[src/rtl/nec_pkg.sv]
// Shared types for the NEC command decoder: FSM states, the captured frame
// layout and the per-byte bit reversal used at capture time.
package nec_pkg;

  typedef enum logic [1:0] {IDLE, CHECK, PENDING} nec_state_e;

  // Bytes stored in NEC order (bit0 = first transmitted bit).
  typedef struct packed {
    logic [7:0] addr;
    logic [7:0] addrInv;
    logic [7:0] cmd;
    logic [7:0] cmdInv;
  } nec_frame_t;

  // The receiver shifts the first bit into the byte MSB; NEC sends LSB first.
  function automatic logic [7:0] bit_rev8(input logic [7:0] b);
    logic [7:0] r;
    r = '0;
    for (int i = 0; i < 8; i++) r[i] = b[7-i];
    return r;
  endfunction

endpackage

[src/rtl/nec_holdoff_timer.sv]
// Hold-off window timer: reloads on every accepted frame, counts down to zero
// and stays there. "Running" means the window has not yet elapsed.
module nec_holdoff_timer #(
  parameter int unsigned LOAD_VAL = 6_000_000
) (
  input  logic clkIN,
  input  logic nResetIN,
  input  logic loadIN,
  output logic runningOUT
);

  localparam int unsigned W = $clog2(LOAD_VAL + 1);
  localparam logic [W-1:0] LOAD_W = LOAD_VAL[W-1:0];
  localparam logic [W-1:0] ONE_W = {{(W-1){1'b0}}, 1'b1};

  logic [W-1:0] count;

  // Saturating down-counter; reset leaves the window expired.
  always_ff @(posedge clkIN or negedge nResetIN) begin
    if (!nResetIN)          count <= '0;
    else if (loadIN)        count <= LOAD_W;
    else if (count != '0)   count <= count - ONE_W;
  end

  assign runningOUT = (count != '0);

endmodule

[src/rtl/nec_command_decoder.sv]
// NEC command decoder: validates complement bytes, filters by device address,
// tags repeats inside the hold-off window and offers commands over valid/ready.
// Build option: NEC_EXTENDED_ADDR_EN selects 16-bit extended addressing
// (no address complement check, full 16-bit address compare).
module nec_command_decoder
  import nec_pkg::*;
#(
  parameter int unsigned CLOCK_SPEED = 50_000_000,
  parameter int unsigned HOLDOFF_MS  = 120,
  parameter logic [15:0] DEVICE_ADDR = 16'h00FF,
  parameter bit          ADDR_FILTER = 1'b1
) (
  input  logic        clkIN,
  input  logic        nResetIN,
  input  logic        dataReceivedIN,
  input  logic [31:0] dataIN,
  input  logic        cmdReadyIN,
  output logic        cmdValidOUT,
  output logic [7:0]  cmdOUT,
  output logic [15:0] addrOUT,
  output logic        repeatOUT,
  output logic        errorOUT,
  output logic        overflowOUT
);

  localparam int unsigned HOLDOFF_CYCLES = CLOCK_SPEED / 1000 * HOLDOFF_MS;

  nec_state_e state, stateNext;
  nec_frame_t frame;
  logic [7:0] lastCmd;
  logic [15:0] addrFull;
  logic errCmd, errAddr, addrMatch, dropAddr;
  logic captureEn, loadOut, errSet, ovfSet, timerRunning;

  nec_holdoff_timer #(.LOAD_VAL(HOLDOFF_CYCLES)) uTimer (
    .clkIN      (clkIN),
    .nResetIN   (nResetIN),
    .loadIN     (loadOut),
    .runningOUT (timerRunning)
  );

  assign errCmd = (frame.cmd != ~frame.cmdInv);

`ifdef NEC_EXTENDED_ADDR_EN
  assign errAddr   = 1'b0;
  assign addrFull  = {frame.addrInv, frame.addr};
  assign addrMatch = (addrFull == DEVICE_ADDR);
`else
  assign errAddr   = (frame.addr != ~frame.addrInv);
  assign addrFull  = {8'h00, frame.addr};
  assign addrMatch = (frame.addr == DEVICE_ADDR[7:0]);
`endif

  assign dropAddr    = ADDR_FILTER && !addrMatch;
  assign cmdValidOUT = (state == PENDING);

  // State register.
  always_ff @(posedge clkIN or negedge nResetIN) begin
    if (!nResetIN) state <= IDLE;
    else           state <= stateNext;
  end

  // Next state and datapath strobes.
  always_comb begin
    stateNext = state;
    captureEn = 1'b0;
    loadOut   = 1'b0;
    errSet    = 1'b0;
    ovfSet    = 1'b0;
    case (state)
      IDLE: begin
        if (dataReceivedIN) begin
          captureEn = 1'b1;
          stateNext = CHECK;
        end
      end
      CHECK: begin
        // A pulse here is ignored: capture only happens in IDLE/PENDING.
        if (errCmd || errAddr) begin
          errSet    = 1'b1;
          stateNext = IDLE;
        end else if (dropAddr) begin
          stateNext = IDLE;
        end else begin
          loadOut   = 1'b1;
          stateNext = PENDING;
        end
      end
      PENDING: begin
        // A new frame wins; it only counts as overflow if the old one was not
        // taken in the same cycle.
        if (dataReceivedIN) begin
          captureEn = 1'b1;
          ovfSet    = !cmdReadyIN;
          stateNext = CHECK;
        end else if (cmdReadyIN) begin
          stateNext = IDLE;
        end
      end
      default: stateNext = IDLE;
    endcase
  end

  // Capture register, output register, last-command register and flags.
  always_ff @(posedge clkIN or negedge nResetIN) begin
    if (!nResetIN) begin
      frame       <= '0;
      lastCmd     <= '0;
      cmdOUT      <= '0;
      addrOUT     <= '0;
      repeatOUT   <= 1'b0;
      errorOUT    <= 1'b0;
      overflowOUT <= 1'b0;
    end else begin
      errorOUT <= errSet;
      if (ovfSet) overflowOUT <= 1'b1;
      if (captureEn) begin
        frame <= '{addr:    bit_rev8(dataIN[31:24]),
                   addrInv: bit_rev8(dataIN[23:16]),
                   cmd:     bit_rev8(dataIN[15:8]),
                   cmdInv:  bit_rev8(dataIN[7:0])};
      end
      if (loadOut) begin
        cmdOUT    <= frame.cmd;
        addrOUT   <= addrFull;
        repeatOUT <= (frame.cmd == lastCmd) && timerRunning;
        lastCmd   <= frame.cmd;
      end
    end
  end

endmodule

[config.mk]
export PLATFORM = ihp-sg13g2
export DESIGN_NAME = nec_command_decoder
export DESIGN_NICKNAME = d
export VERILOG_FILES = /design/src/rtl/nec_pkg.sv /design/src/rtl/nec_holdoff_timer.sv /design/src/rtl/nec_command_decoder.sv
export SDC_FILE = /design/constraint.sdc
export NUM_CORES = 1
export LEC_CHECK = 0
export BUFFER_PORTS_ARGS = -buffer_cell sg13g2_buf_2
export CAP_MARGIN = 25
export CORE_MARGIN = 30
export CORE_UTILIZATION = 36
export CTS_CLUSTER_DIAMETER = 200
export DETAILED_ROUTE_END_ITERATION = 10
export PLACE_DENSITY = 0.57
export SYNTH_ARGS = -nofsm -noshare
export SYNTH_HDL_FRONTEND = slang
export SYNTH_SLANG_ARGS = --single-unit
export TNS_END_PERCENT = 10
[constraint.sdc]
create_clock -name clkIN -period 2.69 [get_ports clkIN]
set_input_delay 0.269 -clock clkIN [delete_from_list [all_inputs] [get_ports clkIN]]
set_output_delay 0.269 -clock clkIN [all_outputs]
set_load 0.01 [all_outputs]
* Word level (Yosys, flattened, before mapping) *
Index checks and enable logic that the tools add are counted.

operators by class
  add/sub/neg operators = 1
  eq/ne operators = 8
  reductions and logical operators = 8
  bitwise logic cells = 2
  mux-type cells = 17

operators by type and width
  cell                                                number
  2-to-1 mux 23 bit                                   2
  nonzero test 23 bit                                 1
  subtractor 23 x 1 -> 23 bit, second input constant  1
  inequality test 8 bit                               2
  inverter 8 bit                                      2
  2-to-1 mux 2 bit                                    5
  2-to-1 mux 1 bit                                    9
  == test 8 bit                                       1
  == test 8 bit, second input constant                1
  case mux 2 bit (3 select lines)                     1
  inequality test 3 bit, second input constant        1
  == test 2 x 1 -> 1 bit, second input constant       1
  == test 2 bit, second input constant                1
  zero test 2 bit                                     1
  inequality test 2 bit, second input constant        1
  AND reduction 2 bit                                 1
  nonzero test 2 bit                                  1
  OR reduction 2 bit                                  1
  logical AND 1 bit                                   1
  zero test 1 bit                                     1
  logical OR 1 bit                                    1

word-level totals
  output and inout bits = 28
  flip-flop bits (word level) = 76
  logic and storage cells = 47
  bits of input ports = 36

* Logic depth before layout (Yosys ltp) *
Gate-level depths: netlist of the first run.

  word-level depth = 6
  depth in mapped cells = 7
  gate-level depth less buffers = 5

* By module *
Synthesis of the first run repeated with hierarchy kept, for this count alone.

second synthesis, totals
  cell total of the unflattened synthesis = 284
  area total of the unflattened synthesis = 6237.9 µm²

modules (own cells, without submodules)
  module               area an instance (µm²)  seq. area each (µm²)  cells each  instances
  nec_command_decoder  4125.9                  2596.4                162         1
  nec_holdoff_timer    2111.9                  1126.7                122         1

* Worst setup path after synthesis of the first run *
No wires, ideal clock.

  path type = register to register
  start point = register frame[14] (netlist bit)
  end point = register cmdOUT[4]
  stages on the path, launching flop included = 8
  data required time = 2.572 ns
  slack = 1.416 ns
  buffers on the path = 2
  clock period less this slack = 1.274 ns
  library setup time = 0.118 ns
  data arrival time = 1.156 ns
  cell sequence = dfrbpq_1 > xor2_1 > nand4_1 > nor4_2 > nand2_2 > buf_4 > buf_8 > mux2_1

on the way
  cells in the longest elaborated chain, start to end = 4

RTL lines
  what                      RTL line                    RTL
  start: declaration        nec_command_decoder.sv:29   nec_frame_t frame;
  start signal: assignment  nec_command_decoder.sv:118  frame <= '{addr: bit_rev8(dataIN[31:24]),
  inequality test 8 bit     nec_command_decoder.sv:42   assign errCmd = (frame.cmd != ~frame.cmdInv);
  logical OR 1 bit          nec_command_decoder.sv:79   if (errCmd || errAddr) begin
  2-to-1 mux 1 bit          nec_command_decoder.sv:79
  2-to-1 mux 1 bit          nec_command_decoder.sv:70   case (state)
  end signal: assignment    nec_command_decoder.sv:124  cmdOUT <= frame.cmd;
  end: declaration          nec_command_decoder.sv:19   output logic [7:0] cmdOUT,

Every way passes these cells.
A chain may end at the register's enable or synchronous reset.

* Worst setup path in the final report of the first run *
  start point = register uTimer.count[1]
  end point = register uTimer.count[16]

on the way
  cells in the longest elaborated chain, start to end = 3
  elaborated cells on any way between the ends = 5
  those cells by class = add/sub (1); mux (2); reduce/logical (2)

RTL lines
  what                         RTL line                 RTL
  start: declaration           nec_holdoff_timer.sv:16  logic [W-1:0] count;
  start signal: assignment     nec_holdoff_timer.sv:22  else if (count != '0) count <= count - ONE_W;
  subtractor 23 x 1 -> 23 bit  nec_holdoff_timer.sv:22
  2-to-1 mux 23 bit            nec_holdoff_timer.sv:22
  2-to-1 mux 23 bit            nec_holdoff_timer.sv:21  else if (loadIN) count <= LOAD_W;

Several ways; a longest one is shown, not always the timed one. The select of a mux whose other input is x is not followed.

==> results by group, run 1 <==
Critical path
  – CP required: 2.90 ns
  – CP Max Fanout: 8
  – R2R cell count: 6
  – CP Class: flip-flop to flip-flop
  – Startpoint types: flip-flop
  – Reg2reg start: uTimer.count[1]$_DFFE_PN0P_
  – CP arrival: 1.92 ns
  – Crit path capture type: flip-flop
  – Critical path origin: uTimer.count[1]$_DFFE_PN0P_

Floorplan
  – Die footprint: 37,000 sq um
  – Core Area: 17,000 sq um
  – # IOs: 64
  – FP Rows: 34
  – Starting Density: 37.1%
  – Chip height: 192 microns
  – Number of tapcells: 0
  – Die Wd: 192 microns

Timing
  – Period utilisation layout: 63.7%
  – Final-report hold violation count: 0
  – Setup TNS: 0 ns
  – Max transition margin: 76.6%
  – Worst Tran Pin Value: 0.587 ns
  – Max Freq: 584 MHz
  – Unrepaired setup endpoints after global routing: false
  – Max-fanout violation count: 1
  – Period minus WS final: 1.71 ns
  – Clk_skew: 0.00545 ns
  – Slew Viols, Final: 0
  – Final setup vio count: 0

Drt
  – Routed length on Metal4: 56 microns
  – Metal3 Wirelength: 5080 microns
  – Drt drc: 0
  – Metal2 wire length: 5670 microns
  – Drt first-iter violations: 115
  – Total wire length: 10,800 microns
  – Via/cell ratio: 5.88
  – Wire length per cell: 28.7 microns
  – Via Count: 2,216
  – TritonRoute pass-1 iters: 4
  – Post-route ant nets: 0

Yosys
  – Complex-gate fraction of the synthesized area: 3.66%
  – Synth warnings: 1
  – Synthesized flop and latch total: 76
  – XOR/XNOR share of the synthesized area: 6.69%
  – Commonest register cell after synthesis: dfrbpq_1
  – Post-synthesis mux area share: 12.4%
  – Syn avg cell area: 21.7 sq um
  – Largest family of logic cells by synthesized area: simple AND/OR/NAND/NOR gates
  – Simple-gate area share of the yosys netlist: 14.8%
  – Synth unique cells: 30
  – Netlist Area Pre-Place: 6300 sq um
  – Cells after synthesis: 290
  – Post-synthesis sequential area ratio: 59.1%

Clock network
  – CTS tree: done
  – Clk Tree Root Cell: buf_4
  – Worst skew pair latency: 0.33 ns
  – Post-CTS sizing: 0
  – Post-CTS setup buffer count: 0
  – Num CTS Buffers: 17
  – Post-CTS Hold Fix Bufs: 0
  – CTS max path bufs: 2
  – Max H-tree Level: 4
  – Worst-path clk slew: 0.03 ns
  – CTS Sinks: 76

Run status
  – Outcome: complete, but fails checks
  – Failing checks: fanout limit

Global route
  – All-Layer GR Usage: 4.20%
  – Initial antenna violation count: 0
  – Vias in the first global route: 2,549
  – Overflow after GRT: 0
  – Largest net degree at the start of global routing: 17
  – First-pass GRT wire length: 17,100 microns

Cells and area
  – Reg area: 3720 sq um
  – N_diodes: 0
  – Finished Cell Area: 7250 sq um
  – Nets: 411
  – Area of the multi-input gates: 2360 sq um
  – Layout filler cell count: 1,016
  – Share of layout cells above drive strength 1: 20.4%
  – Area grow syn2layout: 15.2%

Worst hold path
  – HP Start: dataIN[29]
  – Hold-critical path depth: 2
  – Worst hold-check path type: input pin to flip-flop

Placement
  – DP Wirelength: 8650 microns
  – Buffers on Ports: 55
  – GPL Wtd Cong: 0.504
  – Dpl cell area: 6840 sq um

Flow run
  – MaxCap Viol Count: 0
[Yosys cell counts (4+ instances only)]
| master | instances | area, sq um |
|---|---|---|
| and2_1 | 6 | 54.4 |
| o21ai_1 | 14 | 127 |
| buf_1 | 15 | 109 |
| nand2b_1 | 12 | 109 |
| dfrbpq_1 | 76 | 3720 |
| nand3_1 | 7 | 63.5 |
| nand2_1 | 15 | 109 |
| xnor2_1 | 12 | 174 |
| nor2_1 | 9 | 65.3 |
| nor3_1 | 8 | 72.6 |
| a21oi_1 | 4 | 36.3 |
| mux2_1 | 43 | 780 |
| xor2_1 | 17 | 247 |
| a22oi_1 | 5 | 54.2 |
| nor4_2 | 4 | 87.1 |
| nor4_1 | 4 | 43.5 |
| or4_1 | 5 | 72.6 |
| nand4_1 | 9 | 98.0 |
| or3_1 | 4 | 50.8 |
[layer usage]
layer / vias up / part of all wire (%) / GRT usage [%]
Metal3: 9 / 47 / 7.27
Metal5: - / 0 / 0
Metal2: 977 / 52 / 9.76
Metal1: 1230 / - / -
Metal4: 0 / 0.52 / 0
[cells by family (layout without fill, tap and decap cells)]
family                    count (synthesis)  count (layout)
AOI/OAI and AO/OA                        24              24
xor gates and xnor gates                 29              29
buffers and inverters                    24             104
DFF                                      76              76
muxes                                    43              43
other                                     1               8
and+or+nand+nor                          93              93
[layout make-up]
class | count | area share (%)
Clock buffer | 17 | 5.40
Clock inverter | 4 | 0.300
Inverter | 3 | 0.225
Multi-Input combinational cell | 189 | 32.5
Sequential cell | 76 | 51.3
Tie cell | 8 | 0.801
Timing Repair Buffer | 80 | 9.38
[worst max-delay path, cell delays in order (launching register included)]
cell,delay (ns)
dfrbpq_1,0.20
nor4_1,0.34
nand4_1,0.43
buf_1,0.23
or4_1,0.23
xor2_1,0.11
nand2_1,0.04
[stage by stage]
step                instances  hold slack, ns  utilization, %  setup slack [ns]
CTS                       377           0.109            42.7             0.957
finish                    377           0.129            42.7             0.977
global route              377           0.102            42.7             0.768
floorplan                 297           0.279               -              1.42
global placement          356           0.272            40.3              1.02
detailed placement        356           0.275            40.3             0.974
[final timing paths]
kind                                                endpoint  slack [ns]
worst max register to register  uTimer.count[16]$_DFFE_PN0P_        0.98
worst min register to register        addrOUT[6]$_DFFE_PN0P_        0.28
worst min-delay path                 addrFull[2]$_DFFE_PN0P_        0.13
max in group asynchronous              repeatOUT$_DFFE_PN0P_        1.80
min in group asynchronous              frame[19]$_DFFE_PN0P_        0.14
worst max-delay path            uTimer.count[16]$_DFFE_PN0P_        0.98
[cell usage in the layout (no fill, tap or decap), types with 4 or more instances in the layout]
cell type  instances
o21ai_1           14
or3_1              4
inv_1              7
nand2b_1          12
nor2_1             9
nand2_1           15
nor3_1             8
nor4_1             4
buf_8             16
nand4_1            9
xor2_1            17
xnor2_1           12
dfrbpq_1          76
mux2_1            43
buf_2             55
nand3_1            7
and2_1             6
a22oi_1            5
a21oi_1            4
tielo              8
buf_1             25
nor4_2             4
or4_1              5
[flip-flops by register name (all words and copies together), names as in the netlist]
name and cells:
errorOUT 1, state 2, uTimer.count 23, frame 24
addrFull 8, addrOUT 8, cmdOUT 8, repeatOUT 1
overflowOUT 1
Power of run 1 is left out: the tool's default activity adds up to more than one toggle a clock period on the data nets, which glitch-free logic cannot reach.
==> run 2, diff against run 1 <==
- PLACE_DENSITY: 0.57 -> 0.59
- clock period: 2.69 -> 1.56 ns (I/O delays scaled with it)
==> run 2 against run 1 <==
- hold slack got worse by 0.11 ns
- global-route usage rose by 0.25 points
- sequential share of layout area fell by 3.0 points
- critical path depth decreased by 1
- via count up 8.5%
- worst setup slack got worse by 0.75 ns
- die area is the same
- fmax is 28% higher
- the run still ends with fanout limit unresolved
- utilization increased by 2.7 points
- clock skew shrank 0.0025 ns
==> results by group, run 2 (synthesis gave the netlist of run 1 again) <==
Run status
  – Outcome: complete, but fails checks
  – Failing checks: fanout limit

Drt
  – TritonRoute pass-1 iters: 4 (unchanged)
  – Drt first-iter violations: 107 (-7.0%)
  – Wire length per cell: 28.4 microns (-0.96%)
  – Via/cell ratio: 5.82 (-0.97%)
  – Drt drc: 0 (unchanged)
  – Total wire length: 11,700 microns (+8.5%)
  – Via Count: 2,404 (+8.5%)
  – Post-route ant nets: 0 (unchanged)

Critical path
  – Most common cell on crit path: or4_1
  – CP required: 1.78 ns (-1.12 ns)
  – CP cell instances: or4_1, or4_1, o21ai_1, xnor2_1, and2_1
  – Crit path capture type: flip-flop
  – CP Class: flip-flop to flip-flop
  – CP bufs+invs: 0 (-1)
  – Worst path max stage delay: 0.32 ns (-0.11 ns)
  – CP Max Fanout: 8 (unchanged)
  – Crit-path slowest cell: or4_1
  – Startpoint types: flip-flop
  – Critical path's top delay family: simple AND/OR/NAND/NOR gates
  – CP arrival: 1.55 ns (-0.37 ns)

Placement
  – # placed instances: 372 (+4.5%)
  – GPL Wtd Cong: 0.506 (+0.32%)
  – DP Wirelength: 9190 microns (+6.2%)
  – Buffers on Ports: 55 (unchanged)

Clock network
  – CTS max path bufs: 2 (unchanged)
  – Worst skew pair latency: 0.33 ns (about the same)
  – Clk Tree Root Cell: buf_4
  – Max H-tree Level: 4 (unchanged)
  – Num CTS Buffers: 17 (unchanged)
  – Worst-path clk slew: 0.03 ns (about the same)
  – CTS Sinks: 76 (unchanged)
  – CTS tree: done

Timing
  – Max transition margin: 90.1% (+14 points)
  – Period utilisation layout: 85.7% (+22 points)
  – Final-report hold violation count: 0 (unchanged)
  – Slew Viols, Final: 0 (unchanged)
  – Clk_skew: 0.00298 ns (-0.00247 ns)
  – Max Freq: 748 MHz (+28%)
  – Max-fanout violation count: 1 (unchanged)
  – Period minus WS final: 1.34 ns (-0.376 ns)
  – Unrepaired setup endpoints after global routing: false
  – Setup TNS: 0 ns (unchanged)
  – Worst Tran Pin Value: 0.247 ns (-0.340 ns)
  – Final setup vio count: 0 (unchanged)

Floorplan
  – FP Rows: 34 (unchanged)
  – Core Area: 17,000 sq um (unchanged)
  – Die Wd: 192 microns (unchanged)
  – Number of tapcells: 0 (unchanged)
  – Die footprint: 37,000 sq um (unchanged)
  – # IOs: 64 (unchanged)
  – Chip height: 192 microns (unchanged)
  – Starting Density: 37.1% (unchanged)

Cells and area
  – Nets: 447 (+8.8%)
  – N_diodes: 0 (unchanged)
  – Share of layout cells above drive strength 1: 20.1% (-0.33 points)
  – Area grow syn2layout: 22.4%
  – Most common cell after layout, fill and taps aside: dfrbpq_1
  – Reg area: 3720 sq um (unchanged)
  – Largest register FFs: 24 (unchanged)
  – Layout filler cell count: 994 (-2.2%)
  – Commonest cells after routing, fill and taps aside: dfrbpq_1 (76), buf_2 (59), mux2_1 (43), buf_1 (37), dlygate4sd3_1 (18)
  – Final cell count without fillers: 413 (+9.5%)
  – Largest registers: frame (24), uTimer.count (23)
  – Most flop-heavy register: frame
  – Area of the multi-input gates: 2360 sq um (unchanged)

Global route
  – Initial antenna violation count: 0 (unchanged)
  – Overflow after GRT: 0 (unchanged)
  – Vias in the first global route: 2,646 (+3.8%)
  – First-pass GRT wire length: 17,800 microns (+4.2%)
  – All-Layer GR Usage: 4.45% (+0.25 points)
  – Largest net degree at the start of global routing: 17 (unchanged)

Flow run
  – MaxCap Viol Count: 0 (unchanged)

Worst hold path
  – Worst hold-check path type: input pin to flip-flop
[run 2: changes by cell type in the layout (fill, tap and decap cells not counted), sizes merged]
cell / before / now
buf: 97 / 115
dlygate4sd3: 0 / 18
[run 2: area by class of cell]
cell class | instances | share of cell area, %
multi-input combinational | 189 | 30.6
clock inverter | 4 | 0.282
timing repair buffer | 116 | 14.7
clock buffer | 17 | 5.08
tie | 8 | 0.753
sequential | 76 | 48.3
inverter | 3 | 0.212
[run 2: final timing paths]
check	start	to	slack, ns	cells after the start
worst max-delay path	uTimer.count[15]$_DFFE_PN0P_	uTimer.count[12]$_DFFE_PN0P_	0.22	5
min in group asynchronous	nResetIN	addrFull[2]$_DFFE_PN0P_	0.07	1
max in group asynchronous	nResetIN	addrOUT[1]$_DFFE_PN0P_	1.02	3
worst max register to register	uTimer.count[15]$_DFFE_PN0P_	uTimer.count[12]$_DFFE_PN0P_	0.22	5
worst min register to register	addrOUT[3]$_DFFE_PN0P_	addrOUT[3]$_DFFE_PN0P_	0.28	1
worst min-delay path	dataIN[11]	frame[12]$_DFFE_PN0P_	0.01	2
[run 2: timing repair]
item	CTS	global route
setup buffers	0	2
endpoints found under the setup margin	0	5
resized for setup	0	0
hold buffers	7	11
endpoints found under the hold margin	7	11
[run 2: through the flow]
stage | hold WS [ns] | util (%) | area [sq um] | worst slack (ns)
floorplan | 0.253 | - | 6350 | 0.286
global placement | 0.273 | 41.2 | 6990 | 0.174
detailed placement | 0.275 | 41.2 | 6990 | 0.156
CTS | 0.000327 | 44.3 | 7510 | 0.145
global route | 0.0000354 | 45.4 | 7710 | 0.103
finish | 0.0146 | 45.4 | 7710 | 0.223
[run 2: metal layers]
| metal | wire length, microns | part of all wire (%) | up-vias | global-route usage, % |
|---|---|---|---|---|
| Metal3 | 5440 | 46 | 23 | 7.43 |
| Metal2 | 6180 | 53 | 1077 | 10.7 |
| Metal4 | 115 | 0.98 | 0 | 0 |
| Metal1 | - | - | 1304 | - |
| Metal5 | 0 | 0 | - | 0 |
Power of run 2 is left out for the same reason.
==> run 3, diff against run 2 <==
- CORE_UTILIZATION: 36 -> 45
- CTS_BUF_LIST: not set -> sg13g2_buf_8
- PLACE_DENSITY: 0.59 -> 0.71
==> run 3 against run 2 <==
- the flow still finishes with violations (fanout limit)
- critical path depth increased by 1
- via count down 5.5%
- die area decreased by 14%
- cell count decreased by 5.6%
- sequential share of layout area up 2.3 points
- worst setup slack got worse by 0.027 ns
- hold slack better by 0.10 ns
- sequential cell count is the same
- fmax down 2.0%
- non-clock buffer count decreased by 23
- count of clock-buffer cells in the layout stayed put
- utilization grew 8.0 points
- critical path type unchanged
- highest routed layer unchanged
==> results by group, run 3 (synthesis gave the netlist of run 1 again) <==
Drt
  – Drt drc: 0 (unchanged)
  – Via Count: 2,272 (-5.5%)
  – Wire length per cell: 28.6 microns (+0.64%)
  – Total wire length: 11,100 microns (-5.0%)
  – Post-route ant nets: 0 (unchanged)
  – Via/cell ratio: 5.83 (about the same)
  – TritonRoute pass-1 iters: 4 (unchanged)
  – Drt first-iter violations: 119 (+11%)

Timing
  – Worst Tran Pin Value: 0.236 ns (-0.0116 ns)
  – Slew Viols, Final: 0 (unchanged)
  – Final-report hold violation count: 0 (unchanged)
  – Final setup vio count: 0 (unchanged)
  – Max-fanout violation count: 1 (unchanged)
  – Clk_skew: 0.0131 ns (+0.0101 ns)
  – Unrepaired setup endpoints after global routing: false
  – Max Freq: 733 MHz (-2.0%)
  – Max transition margin: 90.6% (+0.46 points)
  – Setup TNS: 0 ns (unchanged)
  – Period utilisation layout: 87.4% (+1.7 points)
  – Period minus WS final: 1.36 ns (+0.0271 ns)

Global route
  – Overflow after GRT: 0 (unchanged)
  – All-Layer GR Usage: 4.89% (+0.44 points)
  – Initial antenna violation count: 0 (unchanged)
  – Largest net degree at the start of global routing: 17 (unchanged)
  – First-pass GRT wire length: 17,000 microns (-4.6%)
  – Vias in the first global route: 2,500 (-5.5%)

Cells and area
  – Largest register FFs: 24 (unchanged)
  – Nets: 424 (-5.1%)
  – Commonest cells after routing, fill and taps aside: dfrbpq_1 (76), buf_2 (59), mux2_1 (43), buf_1 (34)
  – Share of layout cells above drive strength 1: 20.8% (+0.67 points)
  – Largest registers: frame (24), uTimer.count (23)
  – Most common cell after layout, fill and taps aside: dfrbpq_1
  – N_diodes: 0 (unchanged)
  – Area grow syn2layout: 16.9%
  – Most flop-heavy register: frame

Clock network
  – Max H-tree Level: 4 (unchanged)
  – Post-CTS sizing: 0 (unchanged)
  – Worst-path clk slew: 0.03 ns (about the same)
  – CTS tree: done
  – Worst skew pair latency: 0.23 ns (-0.10 ns)
  – CTS max path bufs: 2 (unchanged)
  – Post-CTS Hold Fix Bufs: 0 (-7)
  – CTS Sinks: 76 (unchanged)
  – Num CTS Buffers: 17 (unchanged)
  – Clk Tree Root Cell: buf_8
  – Post-CTS setup buffer count: 0 (unchanged)

Critical path
  – CP Class: flip-flop to flip-flop
  – Startpoint types: flip-flop
  – CP required: 1.68 ns (-0.10 ns)
  – CP cell instances: nor4_1, nand4_1, buf_1, o21ai_1, xnor2_1, and2_1
  – Critical path's top delay family: simple AND/OR/NAND/NOR gates
  – Worst path max stage delay: 0.25 ns (-0.07 ns)
  – CP Max Fanout: 8 (unchanged)
  – R2R cell count: 6 (+1)
  – Crit-path slowest cell: nand4_1
  – CP bufs+invs: 1 (+1)
  – Crit path capture type: flip-flop
  – CP arrival: 1.48 ns (-0.07 ns)
  – Crit path depth: 6 (+1)
  – Reg-to-reg slack, setup: 0.20 ns (-0.03 ns)

Placement
  – Buffers on Ports: 55 (unchanged)
  – DP Wirelength: 8870 microns (-3.5%)
  – GPL Wtd Cong: 0.517 (+2.2%)

Worst hold path
  – Worst hold-check path type: input pin to flip-flop
  – Hold-critical path depth: 2 (unchanged)

Floorplan
  – Core Area: 13,800 sq um (-19%)
  – Die Wd: 178 microns (-7.3%)
  – Chip height: 178 microns (-7.3%)
  – FP Rows: 31 (-8.8%)
  – Die footprint: 31,800 sq um (-14%)
  – # IOs: 64 (unchanged)
  – Number of tapcells: 0 (unchanged)
  – Starting Density: 45.7% (+8.6 points)

Run status
  – Outcome: complete, but fails checks
  – Failing checks: fanout limit

Flow run
  – MaxCap Viol Count: 0 (unchanged)
run 3: cell count changes in the layout (fill, tap and decap cells not counted):
cell and delta:
buf_4 -2, buf_1 -3, dlygate4sd3_1 -18
run 3: metrics by stage:
step / setup slack, ns / hold slack [ns] / instance area [sq um] / instances / util [%]
2_1_floorplan: 0.286 / 0.253 / 6350 / 297 / -
3_3_place_gp: 0.266 / 0.273 / 6940 / 369 / 50.4
3_5_place_dp: 0.212 / 0.275 / 6940 / 369 / 50.4
4_1_cts: 0.200 / 0.108 / 7360 / 390 / 53.4
5_1_grt: 0.101 / 0.0876 / 7360 / 390 / 53.4
6_report: 0.196 / 0.118 / 7360 / 390 / 53.4
run 3: routing by layer:
layer	global-route usage [%]	up-vias	wire length, microns
Metal1	-	1255	-
Metal2	12.2	1001	6090
Metal3	7.87	16	5000
Metal4	0	0	52
Metal5	0	-	0
run 3: final cells by class:
type	count	area, sq um
Clock inverter	4	21.8
Clock buffer	17	401
Inverter	3	16.3
Sequential cell	76	3720
Fill cell	755	6420
Multi-Input combinational cell	189	2360
Tie cell	8	58.1
Timing Repair Buffer	93	782
run 3: path summary, 6_finish.rpt:
kind                                                   from                          end
worst max-delay path            uTimer.count[1]$_DFFE_PN0P_  uTimer.count[2]$_DFFE_PN0P_
worst max register to register  uTimer.count[1]$_DFFE_PN0P_  uTimer.count[2]$_DFFE_PN0P_
max in group asynchronous                          nResetIN         frame[6]$_DFFE_PN0P_
min in group asynchronous                          nResetIN      addrFull[1]$_DFFE_PN0P_
worst min-delay path                             dataIN[31]      addrFull[0]$_DFFE_PN0P_
worst min register to register       addrOUT[7]$_DFFE_PN0P_       addrOUT[7]$_DFFE_PN0P_
Power of run 3 is left out for the same reason.
